`src/rtl/dmux_stream_router_pkg.sv`:
```
// Shared channel-select encoding and sizing helper for the stream router slice.
package dmux_router_pkg;

   localparam logic SEL_A = 1'b0;
   localparam logic SEL_B = 1'b1;

   // Occupancy must be able to hold the value DEPTH itself, hence the extra bit.
   function automatic int count_width(input int depth);
      return $clog2(depth) + 1;
   endfunction

endpackage

```
`src/rtl/dmux_stream_router_if.sv`:
```
// Handshake bundle for dmux_stream_router; in_bcast exists only with DMUX_ROUTER_BCAST_EN.
interface dmux_stream_router_if
   import dmux_router_pkg::*;
#(
   parameter int WIDTH = 16,
   parameter int DEPTH = 4
);
   localparam int CW = count_width(DEPTH);

   logic             in_valid;
   logic             in_ready;
   logic [WIDTH-1:0] in_data;
   logic             in_sel;
`ifdef DMUX_ROUTER_BCAST_EN
   logic             in_bcast;
`endif
   logic             a_valid;
   logic             a_ready;
   logic [WIDTH-1:0] a_data;
   logic [CW-1:0]    a_count;
   logic             b_valid;
   logic             b_ready;
   logic [WIDTH-1:0] b_data;
   logic [CW-1:0]    b_count;

   modport master (
`ifdef DMUX_ROUTER_BCAST_EN
      output in_bcast,
`endif
      output in_valid, in_data, in_sel, a_ready, b_ready,
      input  in_ready, a_valid, a_data, a_count, b_valid, b_data, b_count
   );

   modport slave (
`ifdef DMUX_ROUTER_BCAST_EN
      input  in_bcast,
`endif
      input  in_valid, in_data, in_sel, a_ready, b_ready,
      output in_ready, a_valid, a_data, a_count, b_valid, b_data, b_count
   );

endinterface

```
`src/rtl/dmux_stream_router_fifo.sv`:
```
// Per-channel FIFO: power-of-two depth, wrapping pointers, registered occupancy.
module dmux_router_fifo
   import dmux_router_pkg::*;
#(
   parameter int WIDTH = 16,
   parameter int DEPTH = 4,
   localparam int PW = $clog2(DEPTH),
   localparam int CW = count_width(DEPTH)
) (
   input  logic             clk,
   input  logic             reset,
   input  logic             push,
   input  logic             pop,
   input  logic [WIDTH-1:0] wdata,
   output logic             full,
   output logic             empty,
   output logic [CW-1:0]    count,
   output logic [WIDTH-1:0] head
);

   logic [WIDTH-1:0] mem_r [DEPTH];
   logic [PW-1:0]    wr_ptr_r;
   logic [PW-1:0]    rd_ptr_r;
   logic [CW-1:0]    count_r;
   logic [CW-1:0]    count_next_s;
   logic             do_push_s;
   logic             do_pop_s;

   assign full  = (count_r == CW'(DEPTH));
   assign empty = (count_r == CW'(0));
   assign count = count_r;
   assign head  = mem_r[rd_ptr_r];

   // Qualify requests and compute next occupancy; a simultaneous push and pop leaves it unchanged.
   always_comb begin
      do_push_s    = push & ~full;
      do_pop_s     = pop & ~empty;
      count_next_s = count_r;
      case ({do_push_s, do_pop_s})
         2'b10:   count_next_s = count_r + CW'(1);
         2'b01:   count_next_s = count_r - CW'(1);
         default: count_next_s = count_r;
      endcase
   end

   // Pointer and occupancy state.
   always_ff @(posedge clk) begin
      if (reset) begin
         wr_ptr_r <= PW'(0);
         rd_ptr_r <= PW'(0);
         count_r  <= CW'(0);
      end else begin
         if (do_push_s) wr_ptr_r <= wr_ptr_r + PW'(1);
         if (do_pop_s)  rd_ptr_r <= rd_ptr_r + PW'(1);
         count_r <= count_next_s;
      end
   end

   // Storage array; contents are don't-care while empty, so it needs no reset.
   always_ff @(posedge clk) begin
      if (do_push_s) mem_r[wr_ptr_r] <= wdata;
   end

endmodule

```
`src/rtl/dmux_stream_router.sv`:
```
// Buffered 1:2 stream demultiplexer (sel 0 -> A, 1 -> B) with per-channel FIFOs.
// Optional broadcast to both channels when DMUX_ROUTER_BCAST_EN is defined.
module dmux_stream_router
   import dmux_router_pkg::*;
#(
   parameter int WIDTH = 16,
   parameter int DEPTH = 4
) (
   input logic                 clk,
   input logic                 reset,
   dmux_stream_router_if.slave bus
);

   localparam int CW = count_width(DEPTH);

   logic             a_full_s, b_full_s, a_empty_s, b_empty_s;
   logic             bcast_s, ready_s, accept_s, push_a_s, push_b_s;
   logic [CW-1:0]    a_count_s, b_count_s;
   logic [WIDTH-1:0] a_head_s, b_head_s;

   // Ready uses registered fullness only, so a same-cycle pop never frees a slot for this push.
   always_comb begin
      bcast_s = 1'b0;
`ifdef DMUX_ROUTER_BCAST_EN
      bcast_s = bus.in_bcast;
`endif
      if (bcast_s) begin
         ready_s = ~a_full_s & ~b_full_s;
      end else if (bus.in_sel == SEL_B) begin
         ready_s = ~b_full_s;
      end else begin
         ready_s = ~a_full_s;
      end
      accept_s = bus.in_valid & ready_s;
      if (bcast_s) begin
         push_a_s = accept_s;
         push_b_s = accept_s;
      end else begin
         push_a_s = accept_s & (bus.in_sel == SEL_A);
         push_b_s = accept_s & (bus.in_sel == SEL_B);
      end
   end

   dmux_router_fifo #(.WIDTH(WIDTH), .DEPTH(DEPTH)) u_fifo_a (
      .clk   (clk),
      .reset (reset),
      .push  (push_a_s),
      .pop   (bus.a_ready),
      .wdata (bus.in_data),
      .full  (a_full_s),
      .empty (a_empty_s),
      .count (a_count_s),
      .head  (a_head_s)
   );

   dmux_router_fifo #(.WIDTH(WIDTH), .DEPTH(DEPTH)) u_fifo_b (
      .clk   (clk),
      .reset (reset),
      .push  (push_b_s),
      .pop   (bus.b_ready),
      .wdata (bus.in_data),
      .full  (b_full_s),
      .empty (b_empty_s),
      .count (b_count_s),
      .head  (b_head_s)
   );

   assign bus.in_ready = ready_s;
   assign bus.a_valid  = ~a_empty_s;
   assign bus.a_data   = a_head_s;
   assign bus.a_count  = a_count_s;
   assign bus.b_valid  = ~b_empty_s;
   assign bus.b_data   = b_head_s;
   assign bus.b_count  = b_count_s;

endmodule
```
`src/flat_wrapper.sv`:
```
// flat-port wrapper written by rule: the top's interface ports become plain ports
module dmux_stream_router_flat import dmux_router_pkg::*;
#(
   parameter int WIDTH = 16,
   parameter int DEPTH = 4
)
  (clk, reset, bus_in_valid, bus_in_data, bus_in_sel, bus_a_ready, bus_b_ready, bus_in_ready, bus_a_valid, bus_a_data, bus_a_count, bus_b_valid, bus_b_data, bus_b_count);
  dmux_stream_router_if #(.WIDTH(WIDTH), .DEPTH(DEPTH)) bus_i ();
  input logic clk;
  input logic reset;
  input wire logic [$bits(bus_i.in_valid)-1:0] bus_in_valid;
  input wire logic [$bits(bus_i.in_data)-1:0] bus_in_data;
  input wire logic [$bits(bus_i.in_sel)-1:0] bus_in_sel;
  input wire logic [$bits(bus_i.a_ready)-1:0] bus_a_ready;
  input wire logic [$bits(bus_i.b_ready)-1:0] bus_b_ready;
  output wire logic [$bits(bus_i.in_ready)-1:0] bus_in_ready;
  output wire logic [$bits(bus_i.a_valid)-1:0] bus_a_valid;
  output wire logic [$bits(bus_i.a_data)-1:0] bus_a_data;
  output wire logic [$bits(bus_i.a_count)-1:0] bus_a_count;
  output wire logic [$bits(bus_i.b_valid)-1:0] bus_b_valid;
  output wire logic [$bits(bus_i.b_data)-1:0] bus_b_data;
  output wire logic [$bits(bus_i.b_count)-1:0] bus_b_count;
  assign bus_i.in_valid = bus_in_valid;
  assign bus_i.in_data = bus_in_data;
  assign bus_i.in_sel = bus_in_sel;
  assign bus_i.a_ready = bus_a_ready;
  assign bus_i.b_ready = bus_b_ready;
  assign bus_in_ready = bus_i.in_ready;
  assign bus_a_valid = bus_i.a_valid;
  assign bus_a_data = bus_i.a_data;
  assign bus_a_count = bus_i.a_count;
  assign bus_b_valid = bus_i.b_valid;
  assign bus_b_data = bus_i.b_data;
  assign bus_b_count = bus_i.b_count;
  dmux_stream_router #(.WIDTH(WIDTH), .DEPTH(DEPTH)) u_core (.clk(clk), .reset(reset), .bus(bus_i));
endmodule
```
`config.mk`:
```
export PLATFORM = asap7
export DESIGN_NAME = dmux_stream_router_flat
export DESIGN_NICKNAME = d
export VERILOG_FILES = /design/src/rtl/dmux_stream_router_pkg.sv /design/src/rtl/dmux_stream_router_if.sv /design/src/rtl/dmux_stream_router_fifo.sv /design/src/rtl/dmux_stream_router.sv /design/src/flat_wrapper.sv
export SDC_FILE = /design/constraint.sdc
export NUM_CORES = 1
export LEC_CHECK = 0
export BUFFER_PORTS_ARGS = -buffer_cell BUFx2_ASAP7_75t_R
export CORE_ASPECT_RATIO = 2
export CORE_MARGIN = 1.2
export CORE_UTILIZATION = 54
export CORNER = TC
export CTS_CLUSTER_SIZE = 16
export DETAILED_ROUTE_END_ITERATION = 6
export GPL_ROUTABILITY_DRIVEN = 0
export HOLD_SLACK_MARGIN = 10.0
export PLACE_DENSITY = 0.78
export SLEW_MARGIN = 0
export SYNTH_ARGS = -nofsm -noshare
export SYNTH_HDL_FRONTEND = slang
export SYNTH_HIERARCHICAL = 1
export SYNTH_MINIMUM_KEEP_SIZE = 0
export SYNTH_SLANG_ARGS = --single-unit
```
`constraint.sdc`:
```
# times in ps, capacitances in fF
create_clock -name clk -period 290 [get_ports clk]
set_input_delay 72.5 -clock clk [delete_from_list [all_inputs] [get_ports clk]]
set_output_delay 72.5 -clock clk [all_outputs]
set_load 2 [all_outputs]
```
==> results.json, run 1 <==
{
  "layout-drive-gt1-share_pct": 39.1,
  "setup_tns_ps": -2312,
  "setup_ws_ps": -71.7,
  "clk_pin_slew_worst_paths_ps": 16,
  "grt_pass1_vias": 6610,
  "start_util_pct": 55.3,
  "grt_first_pass_wirelength_mm": 3.26,
  "antenna_cells": 0,
  "vdd_drop_max_v": 0.00595,
  "yosys_warnings": 35,
  "p_leak_nw": 120,
  "ys_seq_area_share_pct": 41.5,
  "start_kind": "flip-flop",
  "pin_count": 63,
  "numCtsBuffers": 17,
  "synth_top_area_share_pct": 41.5,
  "yosys.area.top_type": "DFFHQNx1",
  "hold_depth": 2,
  "synth_nets": 839,
  "ys_ff_latch": 146,
  "wl_mm": 2.18,
  "slew_headroom_pct": 77.6,
  "io_buffer_count": 62,
  "slew_viol_final": 0,
  "max_stage_delay_ps": 57,
  "p_total_w": 0.00197,
  "clockBufferDepth": 2,
  "cap_viol_max_count": 0,
  "dieArea_sq_um": 266,
  "finalCritPeriodShare_pct": 125,
  "power.density_nw_per_um2": 16400,
  "syn_inst": 817,
  "worstSetupEndpointType": "output port",
  "viasPerCell": 6.70,
  "worst_slew_pin_slew_ps": 71.5,
  "syn_area_per_cell_sq_um": 0.125,
  "cts_tree": "built",
  "first_pass_iters": 4,
  "num_rows": 71,
  "pre_cts_slack_ps": 6.16,
  "critical_path.most_common_cell": "BUFx6f",
  "grt_overflow_total": 0,
  "cts.sinks": 146,
  "path_class": "reg2out",
  "holdCritPathClass": "in2reg",
  "dpl.hpwl_mm": 1.42,
  "htreeDepth": 4,
  "wl_per_cell_um": 2.04,
  "finalNetCount": 936,
  "grt_use_total_pct": 9.55,
  "fmax_mhz": 2760,
  "worstRegToRegCells": 9,
  "drc": 0,
  "violations": "setup timing",
  "worst_ep_required_time_ps": 218,
  "path_depth": 6,
  "cp_cell_sequence": "BUFx6f > BUFx6f > NAND2x1 > OA211x2 > AO21x1 > BUFx2",
  "synth.area.top_cells": "DFFHQNx1 42%, AO21x1 7.8%, AO21x2 7.4%, AND3x1 6.1%, NOR2x1 6.0%",
  "rsz0062_at_grt": "yes",
  "final_util_pct": 64.7,
  "crit_arrival_ps": 289,
  "core_sq_um": 185,
  "drt_iter0_drc": 126,
  "num_vias": 7152,
  "path_delay_family": "buffers and inverters",
  "die_height_um": 21.9,
  "cp_num_buf_inv": 3,
  "area_delta_synth_final_pct": 17.0,
  "slowest_stage": "DFFHQNx2",
  "cts-root-buf": "BUFx4",
  "die_w_um": 12.1,
  "ant_nets": 0,
  "outcome": "complete, but fails checks",
  "finalCriticalPeriod_ps": 362,
  "hold_violations": 0,
  "finalSetupViolations": 52,
  "worstPathMaxFanout": 12,
  "insertion_delay_ps": 84,
  "syn_area_sq_um": 103,
  "grt_max_degree": 33,
  "synth.distinct_cells": 26,
  "skew_ps": 4.92
}
[power breakdown]
| part | switching (W) | total [W] | internal [W] |
|---|---|---|---|
| logic | 0.000203 | 0.000492 | 0.000289 |
| clock network | 0.000247 | 0.000608 | 0.000362 |
| registers | 0.0000747 | 0.000869 | 0.000794 |
[area by class of cell]
type	count	area (sq um)
clock buffers	23	4.84
clock inverters	8	0.933
fillers	943	65.3
inverters	119	5.48
multi-input cells	498	48.4
flip-flops and latches	146	42.6
well taps	142	4.14
repair buffers	132	13.6
[cells in the mapped netlist, drive strengths merged]
cell type	instances
AOI22	2
NAND3	2
OA211	40
NOR2	70
INV	119
OA21	39
OR2	6
XNOR2	4
AND2	8
AOI21	2
DFFHQN	146
AO21	166
OR3	6
XOR2	2
NAND2	73
OAI21	2
AND3	72
BUF	58
[routing by layer]
metal | routed length (um) | vias up | track usage [%] | share of wire, %
M1 | - | 2853 | - | -
M2 | 773 | 3870 | 18.8 | 36
M3 | 1220 | 360 | 22.0 | 56
M4 | 126 | 69 | 2.40 | 5.8
M5 | 55 | 0 | 2.72 | 2.5
M6 | 0 | 0 | 0 | 0
M7 | 0 | - | 0 | 0
[cells by family after synthesis]
| family | count (synthesis) | synth area share [%] |
|---|---|---|
| xor+xnor | 6 | 0.967 |
| compound gates | 251 | 24.4 |
| simple gates | 237 | 20.8 |
| flops | 146 | 41.5 |
| buf+inv | 177 | 12.3 |
[worst register-to-register path, stage delays in order (launching register included)]
cell and delay [ps]:
DFFHQNx1 63, NAND2x2 14, NOR2x1 17, BUFx3 22
INVx2 6, AND3x4 28, OA211x2 58, BUFx6f 30
NAND2x2 22, AO21x2 26
[sequential cells by signal, indices dropped and copies added (netlist names), named ones only]
register,count
u_core/u_fifo_a/mem_r,64
u_core/u_fifo_b/mem_r,64
u_core/u_fifo_a/count,3
u_core/u_fifo_b/count,3
u_core/u_fifo_a/rd_ptr_r,2
u_core/u_fifo_a/wr_ptr_r,2
u_core/u_fifo_b/rd_ptr_r,2
u_core/u_fifo_b/wr_ptr_r,2
[stage by stage]
step           area (sq um)  cells  hold WS (ps)
6_report                120   1068          24.1
5_1_grt                 120   1068          20.2
4_1_cts                 118   1053          21.6
3_5_place_dp            108   1001          65.1
3_3_place_gp            108   1001          64.8
2_1_floorplan           103    817          63.6
[cell usage in the layout (no fill, tap or decap), drive strengths merged]
master,count
OR3,6
XOR2,2
AO21,166
NOR2,70
INV,126
NAND3,2
OR2,6
OA21,39
OA211,41
AOI22,2
AOI21,2
DFFHQN,146
AND3,72
OAI21,2
NAND2,76
AND2,8
BUF,155
XNOR2,4
CKINVDC,1
[path summary, 6_finish.rpt]
path,start,endpoint,slack (ps)
max,flip-flop,bus_a_data[14],-72
max reg2reg,u_core/u_fifo_b/count[0],u_core/u_fifo_b/mem_r[1][0],-10
min,bus_in_data[11],u_core/u_fifo_b/mem_r[3][11],24
min reg2reg,u_core/u_fifo_a/rd_ptr_r[0],flip-flop,64
[what timing repair did]
item / 4_1_cts / 5_1_grt
gates cloned: 4 / 8
endpoints found under the hold margin: 2 / 0
setup buffers: 16 / 7
hold buffers: 1 / 0
resized for setup: 56 / 29
setup endpoints to repair: 37 / 82
pin swaps: 3 / 28
Note: power is estimated with default switching activity, not from simulation.
==> run 2: changes to the inputs <==
--- a/config.mk
+++ b/config.mk
@@ -7,14 +7,14 @@
 export LEC_CHECK = 0
 export BUFFER_PORTS_ARGS = -buffer_cell BUFx2_ASAP7_75t_R
 export CORE_ASPECT_RATIO = 2
-export CORE_MARGIN = 1.2
-export CORE_UTILIZATION = 54
+export CORE_MARGIN = 2
+export CORE_UTILIZATION = 60
 export CORNER = TC
 export CTS_CLUSTER_SIZE = 16
 export DETAILED_ROUTE_END_ITERATION = 6
 export GPL_ROUTABILITY_DRIVEN = 0
 export HOLD_SLACK_MARGIN = 10.0
-export PLACE_DENSITY = 0.78
+export PLACE_DENSITY = 0.82
 export SLEW_MARGIN = 0
 export SYNTH_ARGS = -nofsm -noshare
 export SYNTH_HDL_FRONTEND = slang
==> constraint.sdc (replaced) <==
# times in ps, capacitances in fF
create_clock -name clk -period 410 [get_ports clk]
set_input_delay 102.5 -clock clk [delete_from_list [all_inputs] [get_ports clk]]
set_output_delay 102.5 -clock clk [all_outputs]
set_load 2 [all_outputs]
==> run 2 against run 1 <==
The flow still finishes with violations (setup timing). Via count decreased by 5.5%. Wire length decreased by 8.2%. Largest cell class unchanged. Critical endpoint is now bus_a_data[12]. Count of clock-buffer cells in the layout grew 3. Cell count decreased by 6.3%.
==> results.json, run 2 (synthesis gave the netlist of run 1 again) <==
{
  "rsz0062_at_grt": "yes",
  "layout-drive-gt1-share_pct": 33.7,
  "hold_violations": 0,
  "worst_ep_required_time_ps": 308,
  "regArea_sq_um": 42.6,
  "cap_viol_max_count": 0,
  "worstSetupEndpointType": "output port",
  "first_pass_iters": 4,
  "grt_use_total_pct": 8.08,
  "use_m2_pct": 16.1,
  "hold_depth": 2,
  "wl_mm": 2.00,
  "start_util_pct": 61.7,
  "p_leak_nw": 101,
  "crit_arrival_ps": 327,
  "dieArea_sq_um": 298,
  "die_w_um": 13.2,
  "worstPathMaxFanout": 64,
  "insertion_delay_ps": 84,
  "num_rows": 67,
  "dpl.hpwl_mm": 1.42,
  "hold_buffers": 0,
  "final_cell_mix": "143 x DFFHQNx1, 117 x INVx1, 92 x AO21x1",
  "finalNetCount": 876,
  "vdd_drop_max_v": 0.00434,
  "holdCritPathClass": "in2reg",
  "final_common_cell": "DFFHQNx1",
  "grt_pass1_vias": 6501,
  "skew_ps": 5.58,
  "area_delta_synth_final_pct": 9.21,
  "top_usage_layer": "M3",
  "outcome": "complete, but fails checks",
  "pin_count": 63,
  "worst_slew_pin_slew_ps": 159,
  "top_regs": "u_core/u_fifo_a/mem_r: 64 flops, u_core/u_fifo_b/mem_r: 64 flops",
  "cts.sinks": 146,
  "htreeDepth": 4,
  "finalSetupViolations": 11,
  "clk_pin_slew_worst_paths_ps": 17,
  "core_sq_um": 166,
  "viasPerCell": 6.75,
  "use_m3_pct": 18.1,
  "cts_tree": "built",
  "drt_iter0_drc": 184,
  "finalCriticalPeriod_ps": 429,
  "p_total_w": 0.00143,
  "finalCritPeriodShare_pct": 105,
  "fillers": 871,
  "ant_nets": 0,
  "slew_headroom_pct": 50.2,
  "numCtsBuffers": 17,
  "wl_per_cell_um": 2.00,
  "io_buffer_count": 62,
  "antenna_cells": 0,
  "start_kind": "flip-flop",
  "path_class": "reg2out",
  "die_height_um": 22.5,
  "grt_overflow_total": 0,
  "drc": 0,
  "setup_ws_ps": -19.1,
  "worstRegToRegCells": 7,
  "pre_cts_slack_ps": 74.2,
  "grt_use_m4_pct": 2.66,
  "num_vias": 6757,
  "power.density_nw_per_um2": 12800,
  "clockBufferDepth": 2,
  "multiInputGateArea_sq_um": 47.4,
  "slew_viol_final": 0,
  "grt_max_degree": 65,
  "violations": "setup timing",
  "grt_first_pass_wirelength_mm": 3.18,
  "cts-root-buf": "BUFx4",
  "post-cts-setup-buffers": 0,
  "fmax_mhz": 2330,
  "fin_hold_ws_ps": 41.4
}
[run 2: cell count changes in the layout (fill, tap and decap cells not counted), sizes merged]
| cell | delta |
|---|---|
| BUF | -53 |
| CKINVDC | -1 |
| NAND2 | -3 |
| INV | -1 |
| OA211 | -1 |
[run 2: routing by layer]
layer	wire, um	share of wire [%]
M6	1	0.050
M5	39	2.0
M2	737	37
M3	1090	54
M4	133	6.7
M7	0	0
[run 2: metrics by stage]
| stage | TNS (ps) | cell area [sq um] | instances | utilization, % |
|---|---|---|---|---|
| finish | -158 | 112 | 1001 | 67.4 |
| global route | -0.217 | 112 | 1001 | 67.4 |
| CTS | 0 | 112 | 1000 | 67.2 |
| detailed placement | 0 | 105 | 968 | 63.2 |
| global placement | 0 | 105 | 968 | 63.2 |
| floorplan | 0 | 103 | 817 | - |
[run 2: where the power goes]
part / internal, W / switching (W) / leakage, nW
logic: 0.000194 / 0.000138 / 58.6
clock network: 0.000312 / 0.000172 / 9.63
registers: 0.000562 / 0.0000545 / 32.9
total: 0.00107 / 0.000364 / 101
[run 2: layout make-up]
| cell class | instances | area share [%] |
|---|---|---|
| timing repair buffer | 76 | 5.68 |
| clock inverter | 6 | 0.469 |
| inverter | 119 | 4.67 |
| clock buffer | 26 | 5.29 |
| multi-input combinational | 494 | 42.3 |
| sequential | 146 | 38.1 |
| tap | 134 | 3.49 |
[run 2: worst max-delay path: stages, from the launching register on]
cell and delay, ps:
DFFHQNx2 65, BUFx12f 27, OA211x2 61, AO21x1 24, BUFx2 23
[run 2: timing repair]
item,CTS,global route
pin swaps,0,3
setup endpoints to repair,22,20
cloned,0,1
gates resized for setup,5,5
[run 2: final timing paths]
kind                                                   from                          end  slack, ps
worst min-delay path                                  reset     u_core/u_fifo_a/count[1]         41
worst min register to register  u_core/u_fifo_a/mem_r[2][0]  u_core/u_fifo_a/mem_r[2][0]         66
worst max register to register     u_core/u_fifo_a/count[0]  u_core/u_fifo_a/mem_r[0][7]         65
worst max-delay path                              flip-flop               bus_a_data[12]        -19
==> run 3: changes to the inputs <==
--- a/config.mk
+++ b/config.mk
@@ -15,9 +15,8 @@
 export GPL_ROUTABILITY_DRIVEN = 0
 export HOLD_SLACK_MARGIN = 10.0
 export PLACE_DENSITY = 0.82
+export RECOVER_POWER = 100
 export SLEW_MARGIN = 0
 export SYNTH_ARGS = -nofsm -noshare
 export SYNTH_HDL_FRONTEND = slang
-export SYNTH_HIERARCHICAL = 1
-export SYNTH_MINIMUM_KEEP_SIZE = 0
 export SYNTH_SLANG_ARGS = --single-unit
==> run 3 against run 2 <==
The run now ends clean. Sequential cell count stayed put. Highest routed layer is now M5. Setup slack better by 28 ps. Sequential power is 3% higher. Final area is 0.83% lower. Cell count is 2.0% lower. Clock power is 1% lower. Largest cell class unchanged. First-iteration DRC count is 34% lower. Die area is 1.5% lower.
==> results.json, run 3 <==
{
  "grt_overflow_total": 0,
  "ys_ff_latch": 146,
  "num_vias": 6873,
  "path_class": "reg2out",
  "slew_headroom_pct": 46.2,
  "area_delta_synth_final_pct": 10.4,
  "synth.area.top_cells": "DFFHQNx1 42%, AO21x1 12%, AND3x1 6.1%, AO21x2 5.0%, NOR2x1 4.9%",
  "syn_inst": 796,
  "cts.sinks": 146,
  "worstSetupEndpointType": "output port",
  "drc": 0,
  "p_leak_nw": 97.8,
  "outcome": "completed",
  "top_regs": "u_core.u_fifo_a.mem_r: 64 flops, u_core.u_fifo_b.mem_r: 64 flops",
  "syn_area_sq_um": 101,
  "finalNetCount": 856,
  "final_cell_mix": "143 x DFFHQNx1, 133 x AO21x1, 96 x INVx1",
  "synth_nets": 818,
  "fillers": 856,
  "worst_ep_required_time_ps": 308,
  "worstPathMaxFanout": 30,
  "finalSetupViolations": 0,
  "cts-root-buf": "BUFx4",
  "holdCritPathClass": "in2reg",
  "vdd_drop_max_v": 0.00435,
  "synth_top_area_share_pct": 42.3,
  "grt_use_total_pct": 8.34,
  "synth_comb_area_leader": "compound AO/OA/AOI/OAI gates",
  "drt_iter0_drc": 121,
  "dpl.hpwl_mm": 1.43,
  "layout-drive-gt1-share_pct": 28.9,
  "start_util_pct": 61.3,
  "cap_viol_max_count": 0,
  "pin_count": 63,
  "wl_mm": 2.06,
  "yosys-top-cells-count": "146 x DFFHQNx1, 133 x AO21x1, 98 x INVx1, 70 x AND3x1, 56 x NOR2x1",
  "rsz0062_at_grt": "no",
  "setup_tns_ps": 0,
  "fmax_mhz": 2490,
  "viasPerCell": 7.01,
  "slew_viol_final": 0,
  "finalCriticalPeriod_ps": 401,
  "die_height_um": 22.3,
  "crit_arrival_ps": 298,
  "power.density_nw_per_um2": 12900,
  "cts_tree": "built",
  "yosysMostFrequentCell": "DFFHQNx1",
  "first_pass_iters": 4,
  "synthAdderAreaFrac_pct": 0,
  "finalCritPeriodShare_pct": 97.8,
  "grt_first_pass_wirelength_mm": 3.25,
  "ant_nets": 0,
  "synth_top_flop_cell": "DFFHQNx1",
  "async_flop_share_pct": 0,
  "core_sq_um": 164,
  "numCtsBuffers": 17,
  "hold_buffers": 0,
  "syn_area_per_cell_sq_um": 0.126,
  "skew_ps": 6.52,
  "io_buffer_count": 62,
  "clockBufferDepth": 2,
  "synth_compound_area_share_pct": 27.8,
  "htreeDepth": 4,
  "synthXorXnorAreaFrac_pct": 0.798,
  "yosys.area_share.simple_pct": 18.9,
  "insertion_delay_ps": 85,
  "worst_slew_pin_slew_ps": 172,
  "yosys.area.top_type": "DFFHQNx1",
  "final_common_cell": "DFFHQNx1",
  "fin_cells": 981,
  "grt_max_degree": 61,
  "num_rows": 67,
  "ys_seq_area_share_pct": 42.3,
  "start_kind": "flip-flop",
  "die_w_um": 13.2,
  "clk_pin_slew_worst_paths_ps": 16,
  "hold_violations": 0,
  "grt_pass1_vias": 6775,
  "antenna_cells": 0,
  "synth.distinct_cells": 30,
  "place_inst": 945,
  "yosys_warnings": 1,
  "wl_per_cell_um": 2.09,
  "dieArea_sq_um": 293
}
## run 3: cell count changes in the layout (fill, tap and decap cells not counted), sizes merged, moves of 3 or more
cell   previous run  this run
NOR2             70        56
INV             125       103
OA21             39        21
NAND2            73        57
AOI21             2        36
AO21            166       182
AND2              8        14
OA211            40        37
OR2               6         2
## run 3: repair_timing
item / 4_1_cts / 5_1_grt
gates resized for setup: 4 / 3
cloned: 0 / 1
setup buffers: 2 / 1
endpoints found under the setup margin: 31 / 26
hold endpoints to repair: 0 / 0
## run 3: worst paths after layout
kind                                                   from                           end  slack [ps]  depth (start not counted)
worst max-delay path                              flip-flop                bus_a_data[13]           9                          5
worst min-delay path                                  reset      u_core.u_fifo_b.count[1]          41                          2
worst max register to register     u_core.u_fifo_a.count[0]  u_core.u_fifo_a.mem_r[3][14]          72                          5
worst min register to register  u_core.u_fifo_a.mem_r[3][6]   u_core.u_fifo_a.mem_r[3][6]          66                          2
## run 3: critical path, stage by stage (launching register included)
cell and delay, ps:
DFFHQNx2 72, BUFx16f 34, NAND2x1 14, OA211x2 37, AO21x1 23, BUFx2 22
## run 3: routing by layer
metal / wire length, um / track usage [%]
M7: 0 / 0
M2: 629 / 14.9
M3: 1180 / 19.7
M6: 0 / 0
M4: 176 / 2.50
M5: 70 / 2.92
## run 3: area by class of cell
cell class	count	area (sq um)	area share, %
multi-input cells	495	47.6	42.8
flip-flops and latches	146	42.6	38.4
repair buffers	75	6.04	5.44
inverters	99	4.37	3.94
well taps	134	3.91	3.52
clock inverters	5	0.685	0.617
clock buffers	27	5.85	5.27
## run 3: through the flow
step	util [%]	cell area (sq um)	hold slack [ps]	setup slack, ps	power, W
detailed placement	63.5	104	65.3	63.2	0.000968
CTS	67.7	111	39.8	1.48	0.00143
global placement	63.5	104	64.9	67.6	0.000959
finish	67.7	111	40.8	9.06	0.00143
floorplan	-	101	63.6	111	0.000910
global route	67.7	111	38.3	3.00	0.00147
## run 3: logic make-up (layout without fill, tap and decap cells)
| logic type | Yosys count | count (layout) |
|---|---|---|
| DFF | 146 | 146 |
| buffers and inverters | 155 | 206 |
| and+or+nand+nor | 209 | 209 |
| AOI/OAI and AO/OA | 281 | 281 |
| xor gates and xnor gates | 5 | 5 |
## run 3: power breakdown
| part | leakage [nW] | internal (W) | switching, W |
|---|---|---|---|
| registers | 33.1 | 0.000570 | 0.0000633 |
| clock network | 9.39 | 0.000304 | 0.000174 |
| logic | 55.3 | 0.000182 | 0.000139 |
